--- src/rtl/mult_sequencer.sv ---
// Iterative radix-2 shift-add multiplier owning the HI/LO pair.
// One WIDTH-bit adder; sign handled by magnitude prep and final negate.
module mult_sequencer #(
  parameter int WIDTH = 32
) (
  input  logic             clk,
  input  logic             rst_n,
  input  logic             start,
  input  logic             is_signed,
  input  logic [WIDTH-1:0] op_a,
  input  logic [WIDTH-1:0] op_b,
  input  logic             mthi,
  input  logic             mtlo,
  input  logic [WIDTH-1:0] wr_data,
  input  logic             kill,
  output logic             busy,
  output logic             done,
  output logic [WIDTH-1:0] hi,
  output logic [WIDTH-1:0] lo
);

  localparam int CW = (WIDTH > 1) ? $clog2(WIDTH) : 1;
  localparam logic [CW-1:0] LAST = CW'(WIDTH - 1);

  typedef enum logic [1:0] {
    S_IDLE,
    S_PREP,
    S_RUN,
    S_FIXUP
  } state_t;

  state_t r_state;
  state_t w_next;

  logic [WIDTH-1:0]   r_mc;
  logic [WIDTH-1:0]   r_mb;
  logic               r_sgn;
  logic               r_neg;
  logic [CW-1:0]      r_cnt;
  logic [2*WIDTH-1:0] r_acc;
  logic               r_done;
  logic [WIDTH-1:0]   r_hi;
  logic [WIDTH-1:0]   r_lo;

  logic               w_accept;
  logic               w_wr_ok;
  logic [WIDTH:0]     w_sum;
  logic [2*WIDTH-1:0] w_res;

  always_ff @(posedge clk or negedge rst_n) begin
    if (!rst_n) r_state <= S_IDLE;
    else        r_state <= w_next;
  end

  always_comb begin
    w_next   = r_state;
    w_accept = 1'b0;
    unique case (r_state)
      S_IDLE: begin
        if (start && !kill) begin
          w_next   = S_PREP;
          w_accept = 1'b1;
        end
      end
      S_PREP:  w_next = kill ? S_IDLE : S_RUN;
      S_RUN: begin
        if (kill)               w_next = S_IDLE;
        else if (r_cnt == LAST) w_next = S_FIXUP;
      end
      S_FIXUP: w_next = S_IDLE;
      default: w_next = S_IDLE;
    endcase
  end

  // carry out of the upper-half add becomes the shifted-in MSB
  assign w_sum   = {1'b0, r_acc[2*WIDTH-1:WIDTH]} + {1'b0, r_mc};
  assign w_res   = r_neg ? (~r_acc + (2*WIDTH)'(1)) : r_acc;
  assign w_wr_ok = (r_state == S_IDLE) && !start;

  always_ff @(posedge clk or negedge rst_n) begin
    if (!rst_n) begin
      r_mc   <= '0;
      r_mb   <= '0;
      r_sgn  <= 1'b0;
      r_neg  <= 1'b0;
      r_cnt  <= '0;
      r_acc  <= '0;
      r_done <= 1'b0;
      r_hi   <= '0;
      r_lo   <= '0;
    end else begin
      r_done <= 1'b0;
      if (w_accept) begin
        r_mc  <= op_a;
        r_mb  <= op_b;
        r_sgn <= is_signed;
      end else if (w_wr_ok) begin
        if (mthi) r_hi <= wr_data;
        if (mtlo) r_lo <= wr_data;
      end
      if (r_state == S_PREP) begin
        if (r_sgn && r_mc[WIDTH-1]) r_mc <= -r_mc;
        if (r_sgn && r_mb[WIDTH-1]) r_mb <= -r_mb;
        r_neg <= r_sgn & (r_mc[WIDTH-1] ^ r_mb[WIDTH-1]);
        r_acc <= '0;
        r_cnt <= '0;
      end
      if (r_state == S_RUN) begin
        if (r_mb[0]) r_acc <= {w_sum, r_acc[WIDTH-1:1]};
        else         r_acc <= {1'b0, r_acc[2*WIDTH-1:1]};
        r_mb  <= r_mb >> 1;
        r_cnt <= r_cnt + CW'(1);
      end
      if (r_state == S_FIXUP && !kill) begin
        {r_hi, r_lo} <= w_res;
        r_done       <= 1'b1;
      end
    end
  end

  assign busy = (r_state != S_IDLE);
  assign done = r_done;
  assign hi   = r_hi;
  assign lo   = r_lo;

endmodule

--- config.mk ---
export PLATFORM = ihp-sg13g2
export DESIGN_NAME = mult_sequencer
export DESIGN_NICKNAME = d
export VERILOG_FILES = /design/src/rtl/mult_sequencer.sv
export SDC_FILE = /design/constraint.sdc
export NUM_CORES = 1
export LEC_CHECK = 0
export BUFFER_PORTS_ARGS = -buffer_cell sg13g2_buf_1
export CAP_MARGIN = 10
export CORE_MARGIN = 22
export CORE_UTILIZATION = 38
export CTS_CLUSTER_SIZE = 6
export DETAILED_ROUTE_END_ITERATION = 6
export PLACE_DENSITY = 0.52
export SYNTH_ARGS = -nofsm -noshare
export SYNTH_HDL_FRONTEND = slang
export SYNTH_SLANG_ARGS = --single-unit
--- constraint.sdc ---
create_clock -name clk -period 6.76 [get_ports clk]
set_input_delay 0.676 -clock clk [delete_from_list [all_inputs] [get_ports clk]]
set_output_delay 0.676 -clock clk [all_outputs]
set_load 0.01 [all_outputs]
Word-level counts from Yosys, hierarchy flattened
Index checks and enable logic that the tools add are counted.
{ "classes": {"bitwise_logic": 3, "n_mux": 29, "n_reduce_logical": 16, "n_eq_ne": 7, "addsub": 5} }
{ "op_table": {"columns": ["operator", "n"], "rows": [
  ["2-to-1 mux 32 bit", 15],
  ["2-to-1 mux 64 bit", 4],
  ["adder 64 x 1 -> 64 bit (second input constant)", 1],
  ["negation 32 bit", 2],
  ["NOT 64 bit", 1],
  ["adder 32 x 32 -> 33 bit", 1],
  ["2-to-1 mux 5 bit", 2],
  ["nonzero test 2 bit", 5],
  ["2-to-1 mux 2 bit", 4],
  ["case mux 2 bit (4 select lines)", 1],
  ["AND reduction 3 bit", 2],
  ["adder 5 x 1 -> 5 bit (second input constant)", 1],
  ["== test 5 bit (second input constant)", 1],
  ["logical AND 1 bit", 5],
  ["== test 2 bit (second input constant)", 2],
  ["2-to-1 mux 1 bit", 3],
  ["inequality test 3 bit (second input constant)", 1],
  ["== test 2 x 1 -> 1 bit (second input constant)", 1],
  ["logical NOT 1 bit", 2],
  ["logical NOT 2 bit", 1],
  ["inequality test 2 x 1 -> 1 bit (second input constant)", 1],
  ["inequality test 2 bit (second input constant)", 1],
  ["AND reduction 2 bit", 1],
  ["AND 1 bit", 1],
  ["bitwise XOR 1 bit", 1]
]} }
{ "word_totals": {"elab_cells": 70, "reg_bits": 202, "inputBits": 103} }

Longest topological paths before layout
Gate-level depths: netlist (run 1).
{ "depth": {"word_depth": 8, "ltp_mapped": 23, "mapped_depth_nobuf": 16} }

Worst setup path before layout (run 1)
No wires, ideal clock.
{ "synth_timing": {"kind": "register -> register", "start": "register r_acc[2]", "end": "register r_hi[31] (netlist: hi[31])", "setup_time_ns": 0.129, "synth_period_minus_slack_ns": 2.927, "setup_slack_ns": 3.833, "path_stages_with_launch": 24, "t_arrival_ns": 2.798, "n_path_buf": 7, "t_required_ns": 6.631, "path_cell_list": "dfrbpq_1 > buf_8 > or4_1 > buf_4 > nor4_2 > nand4_1 > nor3_2 > nor2b_2 > nand2_2 > or4_1 > buf_4 > nand2b_1 > buf_4 > or4_1 > buf_2 > or3_1 > buf_4 > nor3_2 > nand3b_1 > buf_2 > or4_1 > o21ai_1 > xnor2_1 > a21oi_1"} }
{ "synth_between": {"elab_chain_len": 4} }
{ "synth_lines": {"columns": ["item", "line", "text"], "rows": [
  ["from (decl)", "40", "logic [2*WIDTH-1:0] r_acc;"],
  ["from (signal assigned)", "109", "if (r_mb[0]) r_acc <= {w_sum, r_acc[WIDTH-1:1]};"],
  ["from (signal assigned)", "110", "else r_acc <= {1'b0, r_acc[2*WIDTH-1:1]};"],
  ["NOT 64 bit", "77", "assign w_res = r_neg ? (~r_acc + (2*WIDTH)'(1)) : r_acc;"],
  ["adder 64 x 1 -> 64 bit", "77", null],
  ["2-to-1 mux 64 bit", "77", null],
  ["2-to-1 mux 32 bit", "114", "if (r_state == S_FIXUP && !kill) begin"],
  ["to (signal assigned)", "98", "if (mthi) r_hi <= wr_data;"],
  ["to (signal assigned)", "115", "{r_hi, r_lo} <= w_res;"],
  ["to (decl)", "42", "logic [WIDTH-1:0] r_hi;"]
]} }
Every way passes these cells.
A chain may end at the register's enable or synchronous reset.

Worst setup path after layout (run 1)
Same ends and word-level chain as after synthesis.

==> reports/qor.csv, run 1 <==
stage,metric,value,unit
cells_and_area,drive_gt1_frac,0.03226,
route,first_iter_violations,401,
logic_synthesis,ys_seq_area_frac,0.3899,
sta,setup_tns,0,ps
worst_hold_path,min_path_type,flip-flop to flip-flop,
place,place_congestion,0.5229,
grt,track_usage,0.07769,
die,core_area,66380,um2
cells_and_area,final_cells,1922,
cells_and_area,nNetsFinal,2020,
die,tapCellCount,0,
clock_tree,cts_root_buf,buf_8,
setup_path,cpMostUsedCell,or4_1,
sta,hold_ws,327.9,ps
clock_tree,cts_htree_levels,3,
sta,rsz0062_at_grt,no,
logic_synthesis,synthesis.nets,1878,
clock_tree,ctsResizeCount,0,
clock_tree,cts_inserted_buffers,43,
setup_path,critPathKind,flip-flop to flip-flop,
grt,grt_max_degree,9,
power_and_ir_drop,total_power,4637,uW
setup_path,cp-start-kind,flip-flop,
route,finalWirelength,55.10,mm
clock_tree,clkSinkCount,202,
clock_tree,clk_path_buf_depth,3,
route,avgRoutedWirePerCell,28.67,um
sta,relSlewSlack,0.7977,
power_and_ir_drop,power.density,165.6,nW/um2
die,dieWidth,302.4,um
setup_path,crit_chain,"or4_1, nor4_2, nand4_1, nor3_2, nor2b_2, nand2_2, or4_1, nand2b_1, or4_1, or3_1, nor3_2, nand3b_1, or4_1, o21ai_1, xnor2_1, a21oi_1",
run_status,status,finished clean,
grt,grt_antenna_before_repair,0,
power_and_ir_drop,irDropWorstVdd,3103,uV
sta,drv_fanout,0,
logic_synthesis,synth_area_per_cell,14.30,um2
sta,finalMaxSlewViolations,0,
clock_tree,cts_tree,built,
setup_path,endpoint_kind,flip-flop,
die,ios,169,
sta,fmax,0.3110,GHz
logic_synthesis,syn_area,25380,um2
logic_synthesis,syn-instance-count,1775,
clock_tree,insertion_delay,310,ps
flow_run,drv_cap,0,
place,post-place-ws,3571,ps
die,die_y,302.4,um
logic_synthesis,ys_ff_latch,202,
grt,grt_pass1_wl,85.54,mm
sta,worst_slew_pin_slew,507.2,ps
setup_path,cp.arrival,3390,ps
route,first_pass_iters,4,
die,initial_core_util,0.3824,
cells_and_area,area_growth,10.34,%
route,vias,12090,
worst_hold_path,hold_path_depth,2,
die,dieArea,91470,um2
sta,fin_skew,10.77,ps
logic_synthesis,synth_cell_type_count,33,
clock_tree,cts_hold_buf,0,
setup_path,reg2reg_depth,16,
route,ant_nets,0,
route,route.detailed.drc,0,
sta,setup_viol,0,
route,viasPerCell,6.288,
die,rows,68,
logic_synthesis,yosysWarnings,1,
place,post-place-cells,1872,
clock_tree,cts_setup_buffers,0,
sta,setup_ws,3544,ps
grt,grt_pass1_vias,12620,
sta,period_needed,3216,ps
place,dp_hpwl,43.95,mm
grt,grt-ovfl-total,0,
setup_path,cp_slowest_stage_delay,280,ps
sta,finalCritPeriodShare,0.4757,
clock_tree,clkTransAtPathRegs,20,ps
power_and_ir_drop,p_leak,2.530,uW
place,port_buffers,168,
setup_path,critPathMaxFanout,6,
setup_path,cp.required,6930,ps
setup_path,critPathSlowestCell,or4_1,
sta,hold_viol_final,0,
cells_and_area,num_antenna_cells,0,
final timing paths:
kind                       startpoint  endpoint  slack [ps]
max in group asynchronous       rst_n    hi[18]        4700
hold / removal               r_mc[21]  r_mc[21]         330
setup reg to reg             r_acc[2]    hi[31]        3540
min in group asynchronous       rst_n  r_mb[20]         800
setup / recovery             r_acc[2]    hi[31]        3540
hold reg to reg              r_mc[21]  r_mc[21]         330
registers in the layout (all words and copies together) (netlist names):
name / cells
r_cnt: 5
r_neg: 1
r_mb: 32
r_state: 2
r_acc: 64
lo: 32
r_sgn: 1
done: 1
r_mc: 32
hi: 32
stage by stage:
stage	util	instance area [um2]
finish	0.4219	28010
global route	0.4219	28010
CTS	0.4219	28010
detailed placement	0.3913	25970
global placement	0.3913	25970
floorplan	-	25380
placed cells by master, fill, tap and decap left out:
| cell type | n |
|---|---|
| a21o_1 | 14 |
| a21oi_1 | 132 |
| a221oi_1 | 17 |
| a22oi_1 | 56 |
| and2_1 | 32 |
| and3_1 | 3 |
| and4_1 | 1 |
| buf_1 | 340 |
| buf_16 | 40 |
| buf_8 | 9 |
| dfrbpq_1 | 202 |
| inv_1 | 43 |
| inv_2 | 1 |
| mux2_1 | 119 |
| nand2_1 | 161 |
| nand2_2 | 1 |
| nand2b_1 | 28 |
| nand3_1 | 50 |
| nand3b_1 | 7 |
| nand4_1 | 9 |
| nor2_1 | 193 |
| nor2b_1 | 17 |
| nor2b_2 | 2 |
| nor3_1 | 52 |
| nor3_2 | 4 |
| nor4_1 | 11 |
| nor4_2 | 5 |
| o21ai_1 | 192 |
| or2_1 | 24 |
| or3_1 | 9 |
| or4_1 | 8 |
| xnor2_1 | 77 |
| xor2_1 | 63 |
synth_stat cells:
master | instances | area, um2
a21o_1 | 14 | 177.8
a21oi_1 | 132 | 1198
a221oi_1 | 17 | 246.8
a22oi_1 | 56 | 607.5
and2_1 | 32 | 290.3
and3_1 | 3 | 38.10
and4_1 | 1 | 14.52
buf_1 | 219 | 1589
buf_2 | 13 | 117.9
buf_4 | 10 | 145.2
buf_8 | 1 | 23.59
dfrbpq_1 | 202 | 9896
inv_1 | 43 | 234.1
mux2_1 | 119 | 2159
nand2_1 | 161 | 1168
nand2_2 | 1 | 10.89
nand2b_1 | 28 | 254.0
nand3_1 | 50 | 453.6
nand3b_1 | 7 | 88.91
nand4_1 | 9 | 97.98
nor2_1 | 193 | 1401
nor2b_1 | 17 | 154.2
nor2b_2 | 2 | 25.40
nor3_1 | 52 | 471.7
nor3_2 | 4 | 65.32
nor4_1 | 11 | 119.8
nor4_2 | 5 | 108.9
o21ai_1 | 192 | 1742
or2_1 | 24 | 217.7
or3_1 | 9 | 114.3
or4_1 | 8 | 116.1
xnor2_1 | 77 | 1118
xor2_1 | 63 | 914.5
per-layer routing:
layer | wire length (um) | part of all wire | track usage
Metal2 | 27820 | 0.50 | 0.1774
Metal4 | 887 | 0.016 | 0.001581
Metal3 | 26380 | 0.48 | 0.1357
Metal5 | 12 | 0.00022 | 0
area by class of cell:
cell class                      instances  area [um2]
Clock inverter                          1       7.258
Fill cell                            4169       38370
Timing Repair Buffer                  340        2468
Clock buffer                           49        2027
Inverter                               43       234.1
Multi-Input combinational cell       1287       13380
Sequential cell                       202        9896
power breakdown:
| group | internal (uW) | switching [uW] |
|---|---|---|
| clock network | 953 | 426 |
| registers | 1990 | 218 |
| logic | 460 | 587 |
| total | 3400 | 1230 |
critical path: cells and delay by family (launching register included):
| family | cells | cell delay, ps |
|---|---|---|
| compound gates | 2 | 180 |
| flops | 1 | 220 |
| simple gates | 13 | 2580 |
| xor+xnor | 1 | 110 |
logic make-up after synthesis:
logic type	synth area share
simple gates	0.2053
flops	0.3899
xor+xnor	0.08007
compound gates	0.1565
buf+inv	0.08314
mux	0.08507
(Power assumes the default switching activity.)
==> run 2, diff against run 1 <==
--- a/config.mk
+++ b/config.mk
@@ -11,7 +11,7 @@
 export CORE_UTILIZATION = 38
 export CTS_CLUSTER_SIZE = 6
 export DETAILED_ROUTE_END_ITERATION = 6
-export PLACE_DENSITY = 0.52
+export PLACE_DENSITY = 0.54
 export SYNTH_ARGS = -nofsm -noshare
 export SYNTH_HDL_FRONTEND = slang
 export SYNTH_SLANG_ARGS = --single-unit
==> constraint.sdc (replaced) <==
create_clock -name clk -period 2.9 [get_ports clk]
set_input_delay 0.29 -clock clk [delete_from_list [all_inputs] [get_ports clk]]
set_output_delay 0.29 -clock clk [all_outputs]
set_load 0.01 [all_outputs]
==> run 2 against run 1 <==
  * Utilization is 0.76 points higher
  * Cell area is 1.8% higher
  * Die area is the same
  * Combinational power is 140% higher
  * Maximum frequency rose by 19%
  * Clock power grew 130%
  * Critical path depth unchanged
  * Sequential power increased by 130%
  * Clock skew fell by 2.2 ps
  * Non-clock buffer count grew 58
  * Power increased by 130%
  * Critical endpoint unchanged
  * Largest cell class unchanged
  * Largest power group unchanged
  * Highest routed layer is now Metal4
==> reports/qor.csv, run 2 (synthesis results as in run 1) <==
stage,metric,value,unit
route,wl_metal3,27.13,mm
setup_path,endpoint_kind,flip-flop,
grt,grt_pass1_vias,12540,
clock_tree,insertion_delay,310,ps
cells_and_area,final_common_cell,buf_1,
route,ant_nets,0,
cells_and_area,finalInstanceArea,28510,um2
setup_path,critPathMaxFanout,4,
clock_tree,clkSinkCount,202,
clock_tree,clk_path_buf_depth,3,
grt,grt_max_degree,9,
sta,relSlewSlack,0.7926,
setup_path,cp_slowest_stage_delay,270,ps
cells_and_area,regArea,9898,um2
setup_path,cp_num_buf_inv,0,
clock_tree,clkTransAtPathRegs,20,ps
cells_and_area,multi_input_area,13410,um2
route,route.detailed.drc,0,
cells_and_area,nNetsFinal,2078,
cells_and_area,num_antenna_cells,0,
die,initial_core_util,0.3824,
die,tapCellCount,0,
clock_tree,cts_inserted_buffers,43,
route,avgRoutedWirePerCell,28.59,um
sta,setup_viol,0,
route,viasPerCell,6.270,
die,die_y,302.4,um
sta,finalCritPeriodShare,0.9335,
power_and_ir_drop,total_power,10860,uW
sta,fmax,0.3694,GHz
setup_path,critPathSlowestCell,or4_1,
run_status,status,finished clean,
worst_hold_path,min_path_type,input pin to flip-flop,
setup_path,critPathKind,flip-flop to flip-flop,
sta,setup_tns,0,ps
setup_path,crit_family,simple AND/OR/NAND/NOR gates,
route,first_iter_violations,587,
grt,grt_pass1_wl,86.16,mm
grt,grt_antenna_before_repair,0,
setup_path,cp.arrival,2890,ps
sta,finalMaxSlewViolations,0,
clock_tree,cts_root_buf,buf_8,
die,rows,68,
sta,period_needed,2707,ps
setup_path,cp-start-kind,flip-flop,
cells_and_area,final_cell_mix,"buf_1, dfrbpq_1, o21ai_1",
sta,worst_slew_pin_slew,520.0,ps
route,wl_metal2,28.41,mm
power_and_ir_drop,p_leak,2.501,uW
clock_tree,cts_hold_buf,0,
route,vias,12420,
sta,drv_fanout,0,
cells_and_area,area_growth,12.32,%
clock_tree,cts_tree,built,
sta,fin_skew,8.525,ps
cells_and_area,regMostFlops,r_acc,
cells_and_area,final_util,0.4295,
flow_run,drv_cap,0,
cells_and_area,drive_gt1_frac,0.03990,
die,dieWidth,302.4,um
route,wl_metal4,1.078,mm
route,finalWirelength,56.62,mm
die,dieArea,91470,um2
setup_path,cp.required,3090,ps
place,place_area,26310,um2
place,dp_hpwl,45.16,mm
cells_and_area,fillCellCount,4184,
grt,track_usage,0.07893,
power_and_ir_drop,power.density,381.0,nW/um2
power_and_ir_drop,irDropWorstVdd,8996,uV
clock_tree,cts_htree_levels,3,
die,ios,169,
route,first_pass_iters,4,
place,port_buffers,168,
grt,grt-ovfl-total,0,
die,core_area,66380,um2
sta,hold_viol_final,0,
setup_path,crit_chain,"or4_1, nor4_2, nand4_1, nor3_2, nor2b_2, nand2_2, or4_1, nand2b_1, or4_1, or3_1, nor3_2, nand3b_1, or4_1, o21ai_1, xnor2_1, a21oi_1",
setup_path,cpMostUsedCell,or4_1,
cells_and_area,largest_register_ffs,64,
place,place_congestion,0.5380,
-- run 2: changes by cell type in the layout (fill, tap and decap cells not counted), moves of 2 or more --
cell,before,now
buf_1,340,389
buf_2,0,7
buf_8,9,11
nand2b_1,28,26
nand2b_2,0,2
nor2_1,193,191
nor2_2,0,2
-- run 2: metrics by stage --
| stage | hold slack [ps] | setup WS [ps] | std cells |
|---|---|---|---|
| after floorplan | 291.9 | 13.47 | 1775 |
| after global placement | 315.1 | 126.5 | 1913 |
| after detailed placement | 316.7 | 88.04 | 1913 |
| after CTS | 117.1 | 67.74 | 1963 |
| after global routing | 113.8 | -20.21 | 1980 |
| final | 154.2 | 193.0 | 1980 |
-- run 2: cell type report --
class / instances / share of cell area
Sequential cell: 202 / 0.3472
Clock buffer: 49 / 0.07109
Clock inverter: 1 / 0.0002546
Inverter: 43 / 0.008273
Timing Repair Buffer: 398 / 0.1029
Multi-Input combinational cell: 1287 / 0.4703
-- run 2: report_power, final --
| group | internal, uW | switching, uW | total [uW] |
|---|---|---|---|
| logic | 1110 | 1440 | 2540 |
| registers | 4640 | 466 | 5110 |
| clock network | 2220 | 989 | 3210 |
| total | 7970 | 2890 | 10900 |
-- run 2: tightest hold or removal path: cells and delay by family --
kind                   cells  cell delay [ps]
AOI/OAI and AO/OA          1               40
and+or+nand+nor            1               40
buffers and inverters      1               50
-- run 2: final timing paths --
kind | depth (start not counted) | slack (ps) | endpoint | startpoint
worst max-delay path | 16 | 190 | hi[31] | r_acc[3]
worst min-delay path | 3 | 150 | r_mc[0] | op_a[0]
worst max register to register | 16 | 190 | hi[31] | r_acc[3]
worst min register to register | 2 | 320 | r_mc[26] | r_mc[26]
max in group asynchronous | 4 | 1660 | lo[6] | rst_n
min in group asynchronous | 1 | 470 | r_mb[20] | rst_n
-- run 2: repair_timing --
item                       4_1_cts  5_1_grt
setup buffers                    0       17
gates resized for setup          0        9
hold endpoints to repair         0        0
setup endpoints to repair        0       13
-- run 2: metal layers --
metal	part of all wire	track usage
Metal2	0.50	0.1840
Metal3	0.48	0.1362
Metal4	0.019	0
Metal5	0	0
==> run 3, diff against run 2 <==
--- a/config.mk
+++ b/config.mk
@@ -11,7 +11,7 @@
 export CORE_UTILIZATION = 38
 export CTS_CLUSTER_SIZE = 6
 export DETAILED_ROUTE_END_ITERATION = 6
-export PLACE_DENSITY = 0.54
+export PLACE_DENSITY = 0.7
 export SYNTH_ARGS = -nofsm -noshare
 export SYNTH_HDL_FRONTEND = slang
 export SYNTH_SLANG_ARGS = --single-unit
==> run 3 against run 2 <==
  * Clock skew rose by 2.1 ps
  * Worst setup slack lost 79 ps
  * Flip-flop and latch count did not move
  * Combinational power is essentially flat
  * Worst hold slack gained 10 ps
  * Sequential share of layout area down 0.12 points
  * Sequential power hardly changed
  * Utilization increased by 0.16 points
  * Clock-buffer cell count unchanged
==> reports/qor.csv, run 3 (synthesis results as in run 1) <==
stage,metric,value,unit
clock_tree,cts_tree,built,
power_and_ir_drop,irDropWorstVdd,18270,uV
route,wl_metal3,23.84,mm
sta,finalCritPeriodShare,0.9606,
route,first_iter_violations,684,
die,initial_core_util,0.3824,
cells_and_area,final_common_cell,buf_1,
place,place_area,26210,um2
sta,fmax,0.3590,GHz
route,finalWirelength,54.80,mm
sta,relSlewSlack,0.7463,
grt,grt_antenna_before_repair,0,
setup_path,cp-start-kind,flip-flop,
setup_path,reg2reg_depth,30,
setup_path,critPathKind,flip-flop to flip-flop,
route,wl_metal4,1.896,mm
sta,setup_viol,0,
route,route.detailed.drc,0,
power_and_ir_drop,total_power,10860,uW
setup_path,cp.required,3080,ps
cells_and_area,final_cells,1991,
clock_tree,cts_inserted_buffers,43,
grt,grt_pass1_wl,83.17,mm
grt,track_usage,0.07515,
route,ant_nets,0,
route,viasPerCell,6.355,
setup_path,cp_slowest_stage_delay,230,ps
sta,hold_ws,164.3,ps
cells_and_area,regMostFlops,r_acc,
sta,hold_viol_final,0,
worst_hold_path,hold_path_depth,3,
worst_hold_path,min_path_type,input pin to flip-flop,
setup_path,critPathMaxFanout,6,
route,wl_metal2,29.02,mm
sta,finalMaxSlewViolations,0,
clock_tree,insertion_delay,310,ps
clock_tree,cts_htree_levels,3,
setup_path,cpMostUsedCell,buf_1,
cells_and_area,largest_register_ffs,64,
clock_tree,cts_root_buf,buf_8,
route,avgRoutedWirePerCell,27.53,um
die,dieWidth,302.4,um
cells_and_area,drive_gt1_frac,0.04269,
sta,period_needed,2786,ps
clock_tree,clkTransAtPathRegs,20,ps
place,place_congestion,0.5348,
cells_and_area,nNetsFinal,2089,
grt,grt_pass1_vias,12360,
setup_path,endpoint_kind,flip-flop,
die,ios,169,
cells_and_area,finalInstanceArea,28620,um2
power_and_ir_drop,p_leak,2.519,uW
run_status,status,finished clean,
die,die_y,302.4,um
cells_and_area,area_growth,12.75,%
route,vias,12650,
sta,drv_fanout,0,
cells_and_area,final_cell_mix,"buf_1, dfrbpq_1, nor2_1, o21ai_1, nand2_1",
die,dieArea,91470,um2
grt,grt_max_degree,9,
clock_tree,clkSinkCount,202,
die,tapCellCount,0,
power_and_ir_drop,power.density,379.4,nW/um2
place,port_buffers,168,
place,dp_hpwl,43.59,mm
place,post-place-cells,1898,
sta,rsz0062_at_grt,yes,
clock_tree,clk_path_buf_depth,3,
setup_path,critPathSlowestCell,or4_1,
sta,worst_slew_pin_slew,636.1,ps
sta,fin_skew,10.62,ps
die,core_area,66380,um2
setup_path,cp.arrival,2960,ps
flow_run,drv_cap,0,
die,rows,68,
route,first_pass_iters,4,
setup_path,rrSetupSlack,110,ps
grt,grt-ovfl-total,0,
cells_and_area,num_antenna_cells,0,
## run 3: stage by stage
stage | setup TNS, ps | util | setup WS (ps)
final | 0 | 0.4311 | 114.3
after global routing | -155.5 | 0.4311 | -74.66
after CTS | 0 | 0.4255 | 56.92
after detailed placement | 0 | 0.3949 | 80.27
after global placement | 0 | 0.3949 | 116.5
after floorplan | 0 | - | 13.47
## run 3: worst max-delay path: cells and delay by family (launching register included)
family	cells	cell delay (ps)
AO/OA/AOI/OAI	1	80
XOR/XNOR	1	120
buffers and inverters	23	1570
flip-flops	1	220
AND/OR/NAND/NOR	5	650
## run 3: power by group
group          switching, uW  total, uW  internal (uW)
clock                    979       3200           2220
sequential               472       5110           4640
combinational           1430       2540           1110
## run 3: area by class of cell
class / count / area [um2]
fill: 4038 / 37760
multi-input combinational: 1287 / 13430
sequential: 202 / 9899
timing repair buffer: 409 / 3021
clock buffer: 49 / 2027
inverter: 43 / 234.1
clock inverter: 1 / 7.258
## run 3: timing repair
item / 4_1_cts / 5_1_grt
setup endpoints to repair: 0 / 14
hold buffers: 0 / 0
setup buffers: 0 / 43
gates resized for setup: 0 / 11
## run 3: path summary, 6_finish.rpt
path	from	endpoint
setup / recovery	r_acc[1]	lo[13]
hold / removal	op_a[0]	r_mc[0]
setup reg to reg	r_acc[1]	lo[13]
hold reg to reg	r_mb[19]	r_mb[18]
max in group asynchronous	rst_n	r_mc[5]
min in group asynchronous	rst_n	lo[24]
## run 3: per-layer routing
metal   track usage  part of all wire
Metal4     0.001627             0.035
Metal5            0           0.00075
Metal2       0.1872              0.53
Metal3       0.1190              0.44
